File: config.mk
export PLATFORM = ihp-sg13g2
export DESIGN_NAME = ksa_core
export DESIGN_NICKNAME = d
export VERILOG_FILES = /design/src/rtl/ksa_core.sv
export SDC_FILE = /design/constraint.sdc
export NUM_CORES = 1
export LEC_CHECK = 0
export ABC_AREA = 1
export ABC_CLOCK_PERIOD_IN_PS = 1100
export BUFFER_PORTS_ARGS = -buffer_cell sg13g2_buf_4
export CAP_MARGIN = 20
export CORE_AREA = 20 20 83 86
export DETAILED_ROUTE_END_ITERATION = 16
export DIE_AREA = 0 0 103 106
export HOLD_SLACK_MARGIN = 0.03
export PLACE_DENSITY = 0.59
export RECOVER_POWER = 50
export SYNTH_ARGS = -nofsm -noshare
export SYNTH_HDL_FRONTEND = slang
export SYNTH_SLANG_ARGS = --single-unit
File: constraint.sdc
create_clock -name clk -period 1.1 [get_ports clk]
set_clock_uncertainty 0.15 [all_clocks]
set_input_delay 0.22 -clock clk [delete_from_list [all_inputs] [get_ports clk]]
set_output_delay 0.22 -clock clk [all_outputs]
set_load 0.03 [all_outputs]
File: src/rtl/ksa_core.sv
// ksa_core -- RC4 key-scheduling engine with an internal 256x8 state RAM.
//
// On start the RAM is filled with the identity permutation (S[i] = i), then
// the RC4 KSA swap loop runs with a 3-byte key. A one-cycle done pulse marks
// completion; the scheduled permutation stays in RAM afterwards.
//
// Ports:
//   clk         in   system clock, rising edge
//   rst         in   asynchronous reset, active low
//   start       in   one-cycle run request, ignored while busy
//   secret_key  in   24-bit key, k0=[23:16] k1=[15:8] k2=[7:0]
//   busy        out  high from the cycle after start acceptance until done
//   done        out  one-cycle completion pulse
//   dbg_rd      in   debug read enable         (KSA_DEBUG_PORT_EN only)
//   dbg_addr    in   debug read address        (KSA_DEBUG_PORT_EN only)
//   dbg_q       out  RAM read data, 1-cycle latency (KSA_DEBUG_PORT_EN only)
//
// Build option: define KSA_DEBUG_PORT_EN to add the dbg_* read-back port.

module ksa_core (
    input  logic        clk,
    input  logic        rst,
    input  logic        start,
    input  logic [23:0] secret_key,
    output logic        busy,
    output logic        done
`ifdef KSA_DEBUG_PORT_EN
    ,
    input  logic        dbg_rd,
    input  logic [7:0]  dbg_addr,
    output logic [7:0]  dbg_q
`endif
);

    typedef enum logic [3:0] {
        IDLE,
        INIT,
        RD_I,
        GET_I,
        RD_J,
        GET_J,
        WR_I,
        WR_J,
        DONE
    } state_t;

    state_t      state_q, state_d;
    logic [7:0]  i_q, i_d;
    logic [7:0]  j_q, j_d;
    logic [7:0]  si_q, si_d;
    logic [7:0]  sj_q, sj_d;
    logic [1:0]  kidx_q, kidx_d;   // i mod 3, wraps 2 -> 0

    // State RAM: single port, synchronous read with 1-cycle latency.
    logic [7:0]  mem [0:255];
    logic [7:0]  ram_addr;
    logic [7:0]  ram_wdata;
    logic        ram_we;
    logic [7:0]  q_q, q_d;
    logic [7:0]  key_byte;

    assign busy = (state_q != IDLE) && (state_q != DONE);
    assign done = (state_q == DONE);

`ifdef KSA_DEBUG_PORT_EN
    assign dbg_q = q_q;
`endif

    always_comb begin
        case (kidx_q)
            2'd0:    key_byte = secret_key[23:16];
            2'd1:    key_byte = secret_key[15:8];
            default: key_byte = secret_key[7:0];
        endcase
    end

    assign q_d = mem[ram_addr];

    always_ff @(posedge clk) begin
        if (ram_we) begin
            mem[ram_addr] <= ram_wdata;
        end
    end

    always_comb begin
        state_d   = state_q;
        i_d       = i_q;
        j_d       = j_q;
        si_d      = si_q;
        sj_d      = sj_q;
        kidx_d    = kidx_q;
        ram_we    = 1'b0;
        ram_addr  = i_q;
        ram_wdata = i_q;

        case (state_q)
            IDLE: begin
                i_d = 8'd0;
                j_d = 8'd0;
                if (start) begin
                    state_d = INIT;
                end
            end
            INIT: begin
                ram_we    = 1'b1;
                ram_addr  = i_q;
                ram_wdata = i_q;
                i_d       = i_q + 8'd1;
                if (i_q == 8'd255) begin
                    i_d     = 8'd0;
                    j_d     = 8'd0;
                    kidx_d  = 2'd0;
                    state_d = RD_I;
                end
            end
            RD_I: begin
                ram_addr = i_q;
                state_d  = GET_I;
            end
            GET_I: begin
                si_d    = q_q;
                j_d     = j_q + q_q + key_byte;   // 8-bit wrap
                state_d = RD_J;
            end
            RD_J: begin
                ram_addr = j_q;
                state_d  = GET_J;
            end
            GET_J: begin
                sj_d    = q_q;
                state_d = WR_I;
            end
            WR_I: begin
                ram_we    = 1'b1;
                ram_addr  = i_q;
                ram_wdata = sj_q;
                state_d   = WR_J;
            end
            WR_J: begin
                // When i == j both writes hit one location with si == sj,
                // so the final value is unchanged.
                ram_we    = 1'b1;
                ram_addr  = j_q;
                ram_wdata = si_q;
                kidx_d    = (kidx_q == 2'd2) ? 2'd0 : kidx_q + 2'd1;
                if (i_q == 8'd255) begin
                    state_d = DONE;
                end else begin
                    i_d     = i_q + 8'd1;
                    state_d = RD_I;
                end
            end
            DONE: begin
                // A start coinciding with the done pulse begins a fresh run.
                i_d     = 8'd0;
                j_d     = 8'd0;
                state_d = start ? INIT : IDLE;
            end
            default: begin
                state_d = IDLE;
            end
        endcase

`ifdef KSA_DEBUG_PORT_EN
        if (!busy && dbg_rd) begin
            ram_addr = dbg_addr;
        end
`endif
    end

    always_ff @(posedge clk or negedge rst) begin
        if (!rst) begin
            state_q <= IDLE;
            i_q     <= 8'd0;
            j_q     <= 8'd0;
            si_q    <= 8'd0;
            sj_q    <= 8'd0;
            kidx_q  <= 2'd0;
            q_q     <= 8'd0;
        end else begin
            state_q <= state_d;
            i_q     <= i_d;
            j_q     <= j_d;
            si_q    <= si_d;
            sj_q    <= sj_d;
            kidx_q  <= kidx_d;
            q_q     <= q_d;
        end
    end

endmodule

==> impl_metrics.json, run 1 <==
{
  "status": "complete, but fails checks",
  "failed_checks": "setup timing",
  "syn_area_per_cell_um2": 14.3,
  "rsz0062_at_grt": "true",
  "diodes": 0,
  "core_area_um2": 3770,
  "synth.cell_area_um2": 1140,
  "cts_made_buffers": 3,
  "grt_first_pass_wirelength_um": 3240,
  "finalSetupViolCount": 11,
  "cp-end-kind": "output port",
  "tap_cells": 0,
  "cts.sinks": 12,
  "firstDrtPassIters": 4,
  "wirelength_um": 1980,
  "grt_pass1_vias": 609,
  "tns_ps": -447,
  "required_ps": 730,
  "drc": 0,
  "final_util_pct": 40.7,
  "synth-xor-area-share_pct": 1.27,
  "synth_compound_area_share_pct": 5.07,
  "synthCells": 80,
  "timing.hold.ws_ps": 117,
  "place_hpwl_um": 1330,
  "antenna_found_initial": 0,
  "cts_max_path_buffers": 2,
  "grt_max_degree": 9,
  "power_uw": 732,
  "finalCriticalPeriod_ps": 1170,
  "clockRootBuffer": "buf_2",
  "ys_types": 16,
  "synth_top_area_share_pct": 51.4,
  "seq_area_frac_synth_pct": 51.4,
  "reg2reg_depth": 8,
  "boundaryPins": 29,
  "viasPerCell": 5.20,
  "drv_slew": 0,
  "die_h_um": 106,
  "gp_congestion": 0.470,
  "dieArea_um2": 10900,
  "htreeDepth": 1,
  "final.setup.worst_slack_ps": -67.8,
  "synth_mux_area_share_pct": 0,
  "vias": 603,
  "power-per-cell-area_nw_per_um2": 477,
  "syn-num-nets": 107,
  "ir_drop_mv": 6.13,
  "arrival_ps": 800,
  "yosys.area.top_type": "dfrbpq_1",
  "track_usage_pct": 2.78,
  "final_cells": 116,
  "synth_comb_area_leader": "simple AND/OR/NAND/NOR gates",
  "drt_iter0_drc": 31,
  "nNetsFinal": 144,
  "power.leakage_uw": 0.146,
  "worst_hold_path.num_cells": 3,
  "yosysWarnings": 1,
  "io_buffers": 4,
  "hold_violations": 0,
  "worst_pin_slew_ps": 216,
  "cp_max_fo": 3,
  "crit_type": "register to output port",
  "synthSimpleGateAreaFrac_pct": 37.5,
  "gr-total-overflow": 0,
  "dp_cells": 104,
  "initial_core_util_pct": 30.3,
  "fmax_ghz": 0.856,
  "maxCapViolCount": 0,
  "slew_headroom_pct": 91.4,
  "ys_ff_latch": 12,
  "clk_latency_ps": 170,
  "cts_tree": "built",
  "ant_nets": 0,
  "drv_fanout": 0,
  "cp-start-kind": "register",
  "holdBufCountCts": 0,
  "synth.area.top_cells": "dfrbpq_1, nand2_1, nor2_1",
  "clk_pin_slew_worst_paths_ps": 70,
  "rows": 16,
  "drive_gt1_share_pct": 25.9,
  "period_share_pct": 106,
  "wire_per_inst_um": 17.1,
  "area_delta_synth_final_pct": 34.4,
  "hold_class": "input port to register",
  "die_w_um": 103
}
stage by stage:
stage / area [µm²] / setup slack [ps]
4_1_cts: 1460 / -59.3
3_5_place_dp: 1350 / -53.1
2_1_floorplan: 1150 / -36.3
5_1_grt: 1540 / -168
6_report: 1540 / -67.8
3_3_place_gp: 1350 / -44.5
sequential cells by signal, summed over array words and instances (netlist names):
signal   cells
i_q          8
state_q      4
area by class of cell:
type                    instances  area, µm²
clock buffers                   4       34.5
fillers                       247       2240
inverters                      10       59.9
multi-input cells              58        537
flip-flops and latches         12        599
repair buffers                 32        307
timing repair:
item / in CTS / in global routing
resized for setup: 7 / 14
hold endpoints to repair: 0 / 0
setup buffers: 7 / 3
pin swaps: 3 / 1
setup endpoints to repair: 11 / 13
synthesized netlist by cell type, drive strengths merged:
| cell type | n |
|---|---|
| nand2 | 26 |
| dfrbpq | 12 |
| inv | 10 |
| nor2 | 8 |
| nand3 | 6 |
| nand2b | 4 |
| nor3 | 3 |
| o21ai | 3 |
| a22oi | 2 |
| nand3b | 2 |
| a21oi | 1 |
| nor2b | 1 |
| nor4 | 1 |
| xor2 | 1 |
cell families after synthesis:
kind of cell / count (synthesis)
AND/OR/NAND/NOR: 51
XOR/XNOR: 1
AO/OA/AOI/OAI: 6
buffers and inverters: 10
flip-flops: 12
report_power, final:
group          total [µW]  switching (µW)  internal, µW
clock                 156            90.7          64.8
sequential            568               0           568
combinational        8.99            6.24          2.74
worst paths after layout:
kind,from,end,slack [ps]
setup reg to reg,i_q[1],i_q[1],-40
setup / recovery,state_q[1],done,-70
max in group asynchronous,rst,i_q[3],350
hold reg to reg,i_q[2],i_q[2],150
min in group asynchronous,rst,i_q[7],240
hold / removal,start,state_q[0],120
metal layers:
metal	vias up	routed length, µm	global-route usage (%)
Metal5	-	0	0
Metal4	0	83	0
Metal3	18	879	4.74
Metal2	247	1020	6.67
Metal1	338	-	-
worst max-delay path, stage by stage (launching register included):
cell and delay, ps:
dfrbpq_2 210, buf_8 80, nor2_2 80, nand2_2 80
nor2_2 80, buf_8 100
cell usage in the layout (no fill, tap or decap), types with 4 or more instances in the layout:
| master | Yosys | routed |
|---|---|---|
| nor2_1 | 8 | 5 |
| nand3_1 | 6 | 6 |
| nand2_1 | 24 | 21 |
| dfrbpq_1 | 12 | 6 |
| inv_1 | 10 | 7 |
| buf_1 | 0 | 27 |
| buf_8 | 0 | 4 |
| dfrbpq_2 | 0 | 6 |
| nand2b_1 | 4 | 4 |
| nand2_2 | 2 | 5 |
| buf_2 | 0 | 4 |
No activity file was read; power rests on OpenSTA's default activity.
==> run 2, diff against run 1 <==
--- a/config.mk
+++ b/config.mk
@@ -9,11 +9,13 @@
 export ABC_CLOCK_PERIOD_IN_PS = 1100
 export BUFFER_PORTS_ARGS = -buffer_cell sg13g2_buf_4
 export CAP_MARGIN = 20
+export CELL_PAD_IN_SITES_DETAIL_PLACEMENT = 1
+export CELL_PAD_IN_SITES_GLOBAL_PLACEMENT = 1
 export CORE_AREA = 20 20 83 86
 export DETAILED_ROUTE_END_ITERATION = 16
 export DIE_AREA = 0 0 103 106
 export HOLD_SLACK_MARGIN = 0.03
-export PLACE_DENSITY = 0.59
+export PLACE_DENSITY_LB_ADDON = 0.2
 export RECOVER_POWER = 50
 export SYNTH_ARGS = -nofsm -noshare
 export SYNTH_HDL_FRONTEND = slang
==> run 2 against run 1 <==
Net effect: the flow still finishes with violations (setup timing); cell count unchanged; maximum frequency decreased by 1.3%; clock-buffer cell count is the same; largest cell class unchanged; largest power group unchanged; highest routed layer unchanged.
==> impl_metrics.json, run 2 (synthesis results as in run 1) <==
{
  "die_h_um": 106,
  "nFillCells": 288,
  "core_area_um2": 3770,
  "reg2reg_slack_ps": -80,
  "layout_common_cells": "buf_1, nand2_1, inv_1, dfrbpq_1, nand2_2",
  "place_hpwl_um": 1700,
  "regArea_um2": 593,
  "ir_drop_mv": 6.42,
  "gr-usage-metal3_pct": 4.61,
  "final.setup.worst_slack_ps": -83.1,
  "viasPerCell": 5.40,
  "cp-end-kind": "register",
  "clockRootBuffer": "buf_2",
  "hold_class": "input port to register",
  "failed_checks": "setup timing",
  "grt_max_degree": 9,
  "slowest_delay_ps": 210,
  "io_buffers": 4,
  "grt_busiest_layer": "Metal2",
  "status": "complete, but fails checks",
  "gp_congestion": 0.458,
  "largest_reg_flops": 8,
  "gr-total-overflow": 0,
  "cts_max_path_buffers": 2,
  "wirelength_um": 2240,
  "cp-start-kind": "register",
  "power.leakage_uw": 0.137,
  "tns_ps": -810,
  "wl_metal2_um": 1230,
  "die_w_um": 103,
  "track_usage_pct": 3.28,
  "firstDrtPassIters": 4,
  "diodes": 0,
  "cp_cell_sequence": "nand2_2 -> nor3_2 -> nand3_1 -> nor2b_2 -> nand3_1 -> nand2_2 -> nand2_1 -> nand2_1",
  "clk_pin_slew_worst_paths_ps": 70,
  "slew_headroom_pct": 91.4,
  "wire_per_inst_um": 19.3,
  "drc": 0,
  "fmax_ghz": 0.845,
  "largestRegisters": "i_q (8), state_q (4)",
  "cts.sinks": 12,
  "dieArea_um2": 10900,
  "rows": 16,
  "boundaryPins": 29,
  "power-per-cell-area_nw_per_um2": 497,
  "vias": 626,
  "cp_slowest_cell": "dfrbpq_2",
  "largest-register": "i_q",
  "period_share_pct": 108,
  "cts_made_buffers": 3,
  "area_delta_synth_final_pct": 29.7,
  "final_util_pct": 39.3,
  "worst_pin_slew_ps": 214,
  "clk_latency_ps": 170,
  "drv_fanout": 0,
  "hold_violations": 0,
  "drt_iter0_drc": 21,
  "nNetsFinal": 144,
  "multi_input_area_um2": 526,
  "initial_core_util_pct": 30.3,
  "drive_gt1_share_pct": 20.7,
  "dr_wl_metal4_um": 81,
  "maxCapViolCount": 0,
  "wl_metal3_um": 935,
  "finalCriticalPeriod_ps": 1180,
  "tap_cells": 0,
  "rsz0062_at_grt": "true",
  "htreeDepth": 1,
  "cp_max_fo": 8,
  "antenna_found_initial": 0,
  "cts_tree": "built",
  "ant_nets": 0,
  "final_common_cell": "buf_1",
  "metal4_usage_pct": 0.0920,
  "crit_type": "register to register",
  "grt_pass1_vias": 700,
  "arrival_ps": 1100,
  "drv_slew": 0,
  "grtUsagemetal2_pct": 9.10,
  "grt_first_pass_wirelength_um": 3960,
  "finalSetupViolCount": 11,
  "required_ps": 1010
}
[run 2: cell types whose count changed in the layout (fill, tap and decap cells not counted), moves of 3 or more]
cell      before  now
inv_2          3    0
dfrbpq_2       6    3
buf_8          4    1
dfrbpq_1       6    9
[run 2: worst paths after layout]
kind	start	to	depth (start not counted)
setup reg to reg	i_q[1]	i_q[1]	8
hold / removal	start	state_q[0]	3
min in group asynchronous	rst	i_q[0]	1
setup / recovery	i_q[1]	i_q[1]	8
hold reg to reg	i_q[5]	i_q[5]	2
max in group asynchronous	rst	i_q[7]	2
[run 2: stage by stage]
step,instances,hold slack [ps],total power [µW],setup slack [ps],instance area [µm²]
2_1_floorplan,80,116,578,-36.3,1150
3_3_place_gp,106,140,588,-69.0,1370
3_5_place_dp,106,146,589,-80.4,1370
4_1_cts,118,107,745,-97.4,1500
5_1_grt,116,122,761,-215,1480
6_report,116,133,736,-83.1,1480
[run 2: worst max-delay path, delay by kind of cell (launching register included)]
kind          cells  cell delay (ps)
flops             1              210
simple gates      8              710
[run 2: timing repair]
action	4_1_cts	5_1_grt
hold buffers	0	0
setup endpoints to repair	11	13
pin swaps	3	0
setup buffers	8	0
resized for setup	11	1
[run 2: final cells by class]
type | count | area share [%]
timing repair buffer | 32 | 18.1
inverter | 10 | 4.04
sequential | 12 | 40.0
multi-input combinational | 58 | 35.5
clock buffer | 4 | 2.33
[run 2: report_power, final]
part	switching, µW	internal [µW]
logic	6.22	2.74
clock network	95.8	64.9
registers	0	567
total	102	634
[run 2: routing by layer]
metal	vias up	share of wire [%]
Metal1	339	-
Metal2	273	55
Metal3	14	42
Metal4	0	3.6
Metal5	-	0
==> run 3, diff against run 2 <==
--- a/config.mk
+++ b/config.mk
@@ -11,9 +11,9 @@
 export CAP_MARGIN = 20
 export CELL_PAD_IN_SITES_DETAIL_PLACEMENT = 1
 export CELL_PAD_IN_SITES_GLOBAL_PLACEMENT = 1
-export CORE_AREA = 20 20 83 86
+export CORE_AREA = 25 25 88 91
 export DETAILED_ROUTE_END_ITERATION = 16
-export DIE_AREA = 0 0 103 106
+export DIE_AREA = 0 0 113 116
 export HOLD_SLACK_MARGIN = 0.03
 export PLACE_DENSITY_LB_ADDON = 0.2
 export RECOVER_POWER = 50
==> run 3 against run 2 <==
Net effect: the run still ends with setup timing unresolved; global-route usage fell by 0.87 points; register-to-register slack gained 20 ps; combinational power grew 1%; first-iteration DRC count fell by 19%; power down 0.72%; non-clock buffer count down 3; critical path type unchanged; critical endpoint unchanged.
==> impl_metrics.json, run 3 (synthesis results as in run 1) <==
{
  "cts_tree": "built",
  "cts.sinks": 12,
  "required_ps": 1000,
  "drv_slew": 0,
  "wirelength_um": 2080,
  "wire_per_inst_um": 18.4,
  "nFillCells": 318,
  "timing.critical_path.from": "i_q[1]",
  "place_ws_ps": -73.9,
  "tap_cells": 0,
  "period_share_pct": 106,
  "die_w_um": 113,
  "diodes": 0,
  "nNetsFinal": 141,
  "fmax_ghz": 0.861,
  "arrival_ps": 1070,
  "die_h_um": 116,
  "cp-start-kind": "register",
  "rows": 17,
  "dieArea_um2": 13100,
  "status": "complete, but fails checks",
  "final_common_cell": "buf_1",
  "holdBufCountCts": 0,
  "crit_type": "register to register",
  "failed_checks": "setup timing",
  "grt_pass1_vias": 654,
  "grt_max_degree": 9,
  "hold_class": "input port to register",
  "vias": 588,
  "largestRegisters": "i_q (8), state_q (4)",
  "area_delta_synth_final_pct": 27.6,
  "rsz0062_at_grt": "true",
  "finalCriticalPeriod_ps": 1160,
  "cp-end-kind": "register",
  "gr-total-overflow": 0,
  "io_buffers": 4,
  "largest_reg_flops": 8,
  "cp_max_fo": 8,
  "hold_violations": 0,
  "worst_pin_slew_ps": 237,
  "dpl_cell_area_um2": 1360,
  "holdCritStartpoint": "start",
  "ir_drop_mv": 3.11,
  "layout_common_cells": "buf_1, nand2_1, inv_1",
  "cts_made_buffers": 3,
  "track_usage_pct": 2.40,
  "final.setup.worst_slack_ps": -61.7,
  "boundaryPins": 29,
  "drt_iter0_drc": 17,
  "antenna_found_initial": 0,
  "place_hpwl_um": 1620,
  "cts_max_path_buffers": 2,
  "gp_congestion": 0.472,
  "drv_fanout": 0,
  "drive_gt1_share_pct": 20.4,
  "final_util_pct": 36.4,
  "clk_latency_ps": 170,
  "initial_core_util_pct": 28.5,
  "grt_first_pass_wirelength_um": 3560,
  "timing.hold.ws_ps": 141,
  "maxCapViolCount": 0,
  "viasPerCell": 5.20,
  "stdcell_area_um2": 1460,
  "drc": 0,
  "power.leakage_uw": 0.151,
  "power-per-cell-area_nw_per_um2": 501,
  "finalSetupViolCount": 10,
  "clk_pin_slew_worst_paths_ps": 70,
  "core_area_um2": 4010,
  "largest-register": "i_q",
  "slew_headroom_pct": 90.6,
  "ant_nets": 0,
  "htreeDepth": 1,
  "rr_startpoint": "i_q[1]",
  "clockRootBuffer": "buf_2",
  "firstDrtPassIters": 2
}
run 3: changes by cell type in the layout (fill, tap and decap cells not counted):
cell / before / now
buf_4: 2 / 1
dfrbpq_2: 3 / 5
nand2_1: 19 / 22
nand2_2: 7 / 4
dfrbpq_1: 9 / 7
buf_8: 1 / 2
inv_2: 0 / 1
buf_1: 27 / 24
inv_4: 1 / 0
run 3: path summary, 6_finish.rpt:
kind / to / slack (ps) / cells past startpoint
setup reg to reg: i_q[1] / -60 / 8
hold / removal: state_q[0] / 140 / 3
min in group asynchronous: state_q[1] / 150 / 1
max in group asynchronous: state_q[2] / 340 / 2
hold reg to reg: i_q[5] / 160 / 2
setup / recovery: i_q[1] / -60 / 8
run 3: final cells by class:
cell class / instances / area, µm² / area share [%]
Sequential cell: 12 / 597 / 40.9
Multi-Input combinational cell: 58 / 515 / 35.3
Timing Repair Buffer: 29 / 256 / 17.5
Inverter: 10 / 56.2 / 3.86
Clock buffer: 4 / 34.5 / 2.36
run 3: worst max-delay path, cell delays in order, from the launching register on:
cell and delay, ps:
dfrbpq_2 200, nand2_2 60, nor3_2 80, nand3_1 120
nor2b_2 90, nand3_1 120, nand2_2 130, nand2_1 70
nand2_1 30
run 3: stage by stage:
stage                     instances  TNS [ps]  power (µW)
final                           113      -571         731
after global routing            113     -1980         756
after CTS                       110      -857         741
after detailed placement        104      -543         589
after global placement          104      -607         589
after floorplan                  80      -314         578
run 3: timing repair:
item                                    in CTS  in global routing
hold endpoints to repair                     0                  0
pin swaps                                    3                  3
endpoints found under the setup margin      11                 13
setup buffers                                2                  3
gates resized for setup                      7                  5
run 3: where the power goes:
group	total, µW	internal [µW]	switching (µW)
logic	9.09	2.75	6.33
clock network	154	64.7	89.4
registers	568	568	0
total	731	635	95.8
run 3: per-layer routing:
metal / vias up / routed length, µm / track usage [%]
Metal5: - / 0 / 0
Metal2: 256 / 1240 / 6.43
Metal1: 332 / - / -
Metal4: 0 / 0 / 0
Metal3: 0 / 834 / 3.47
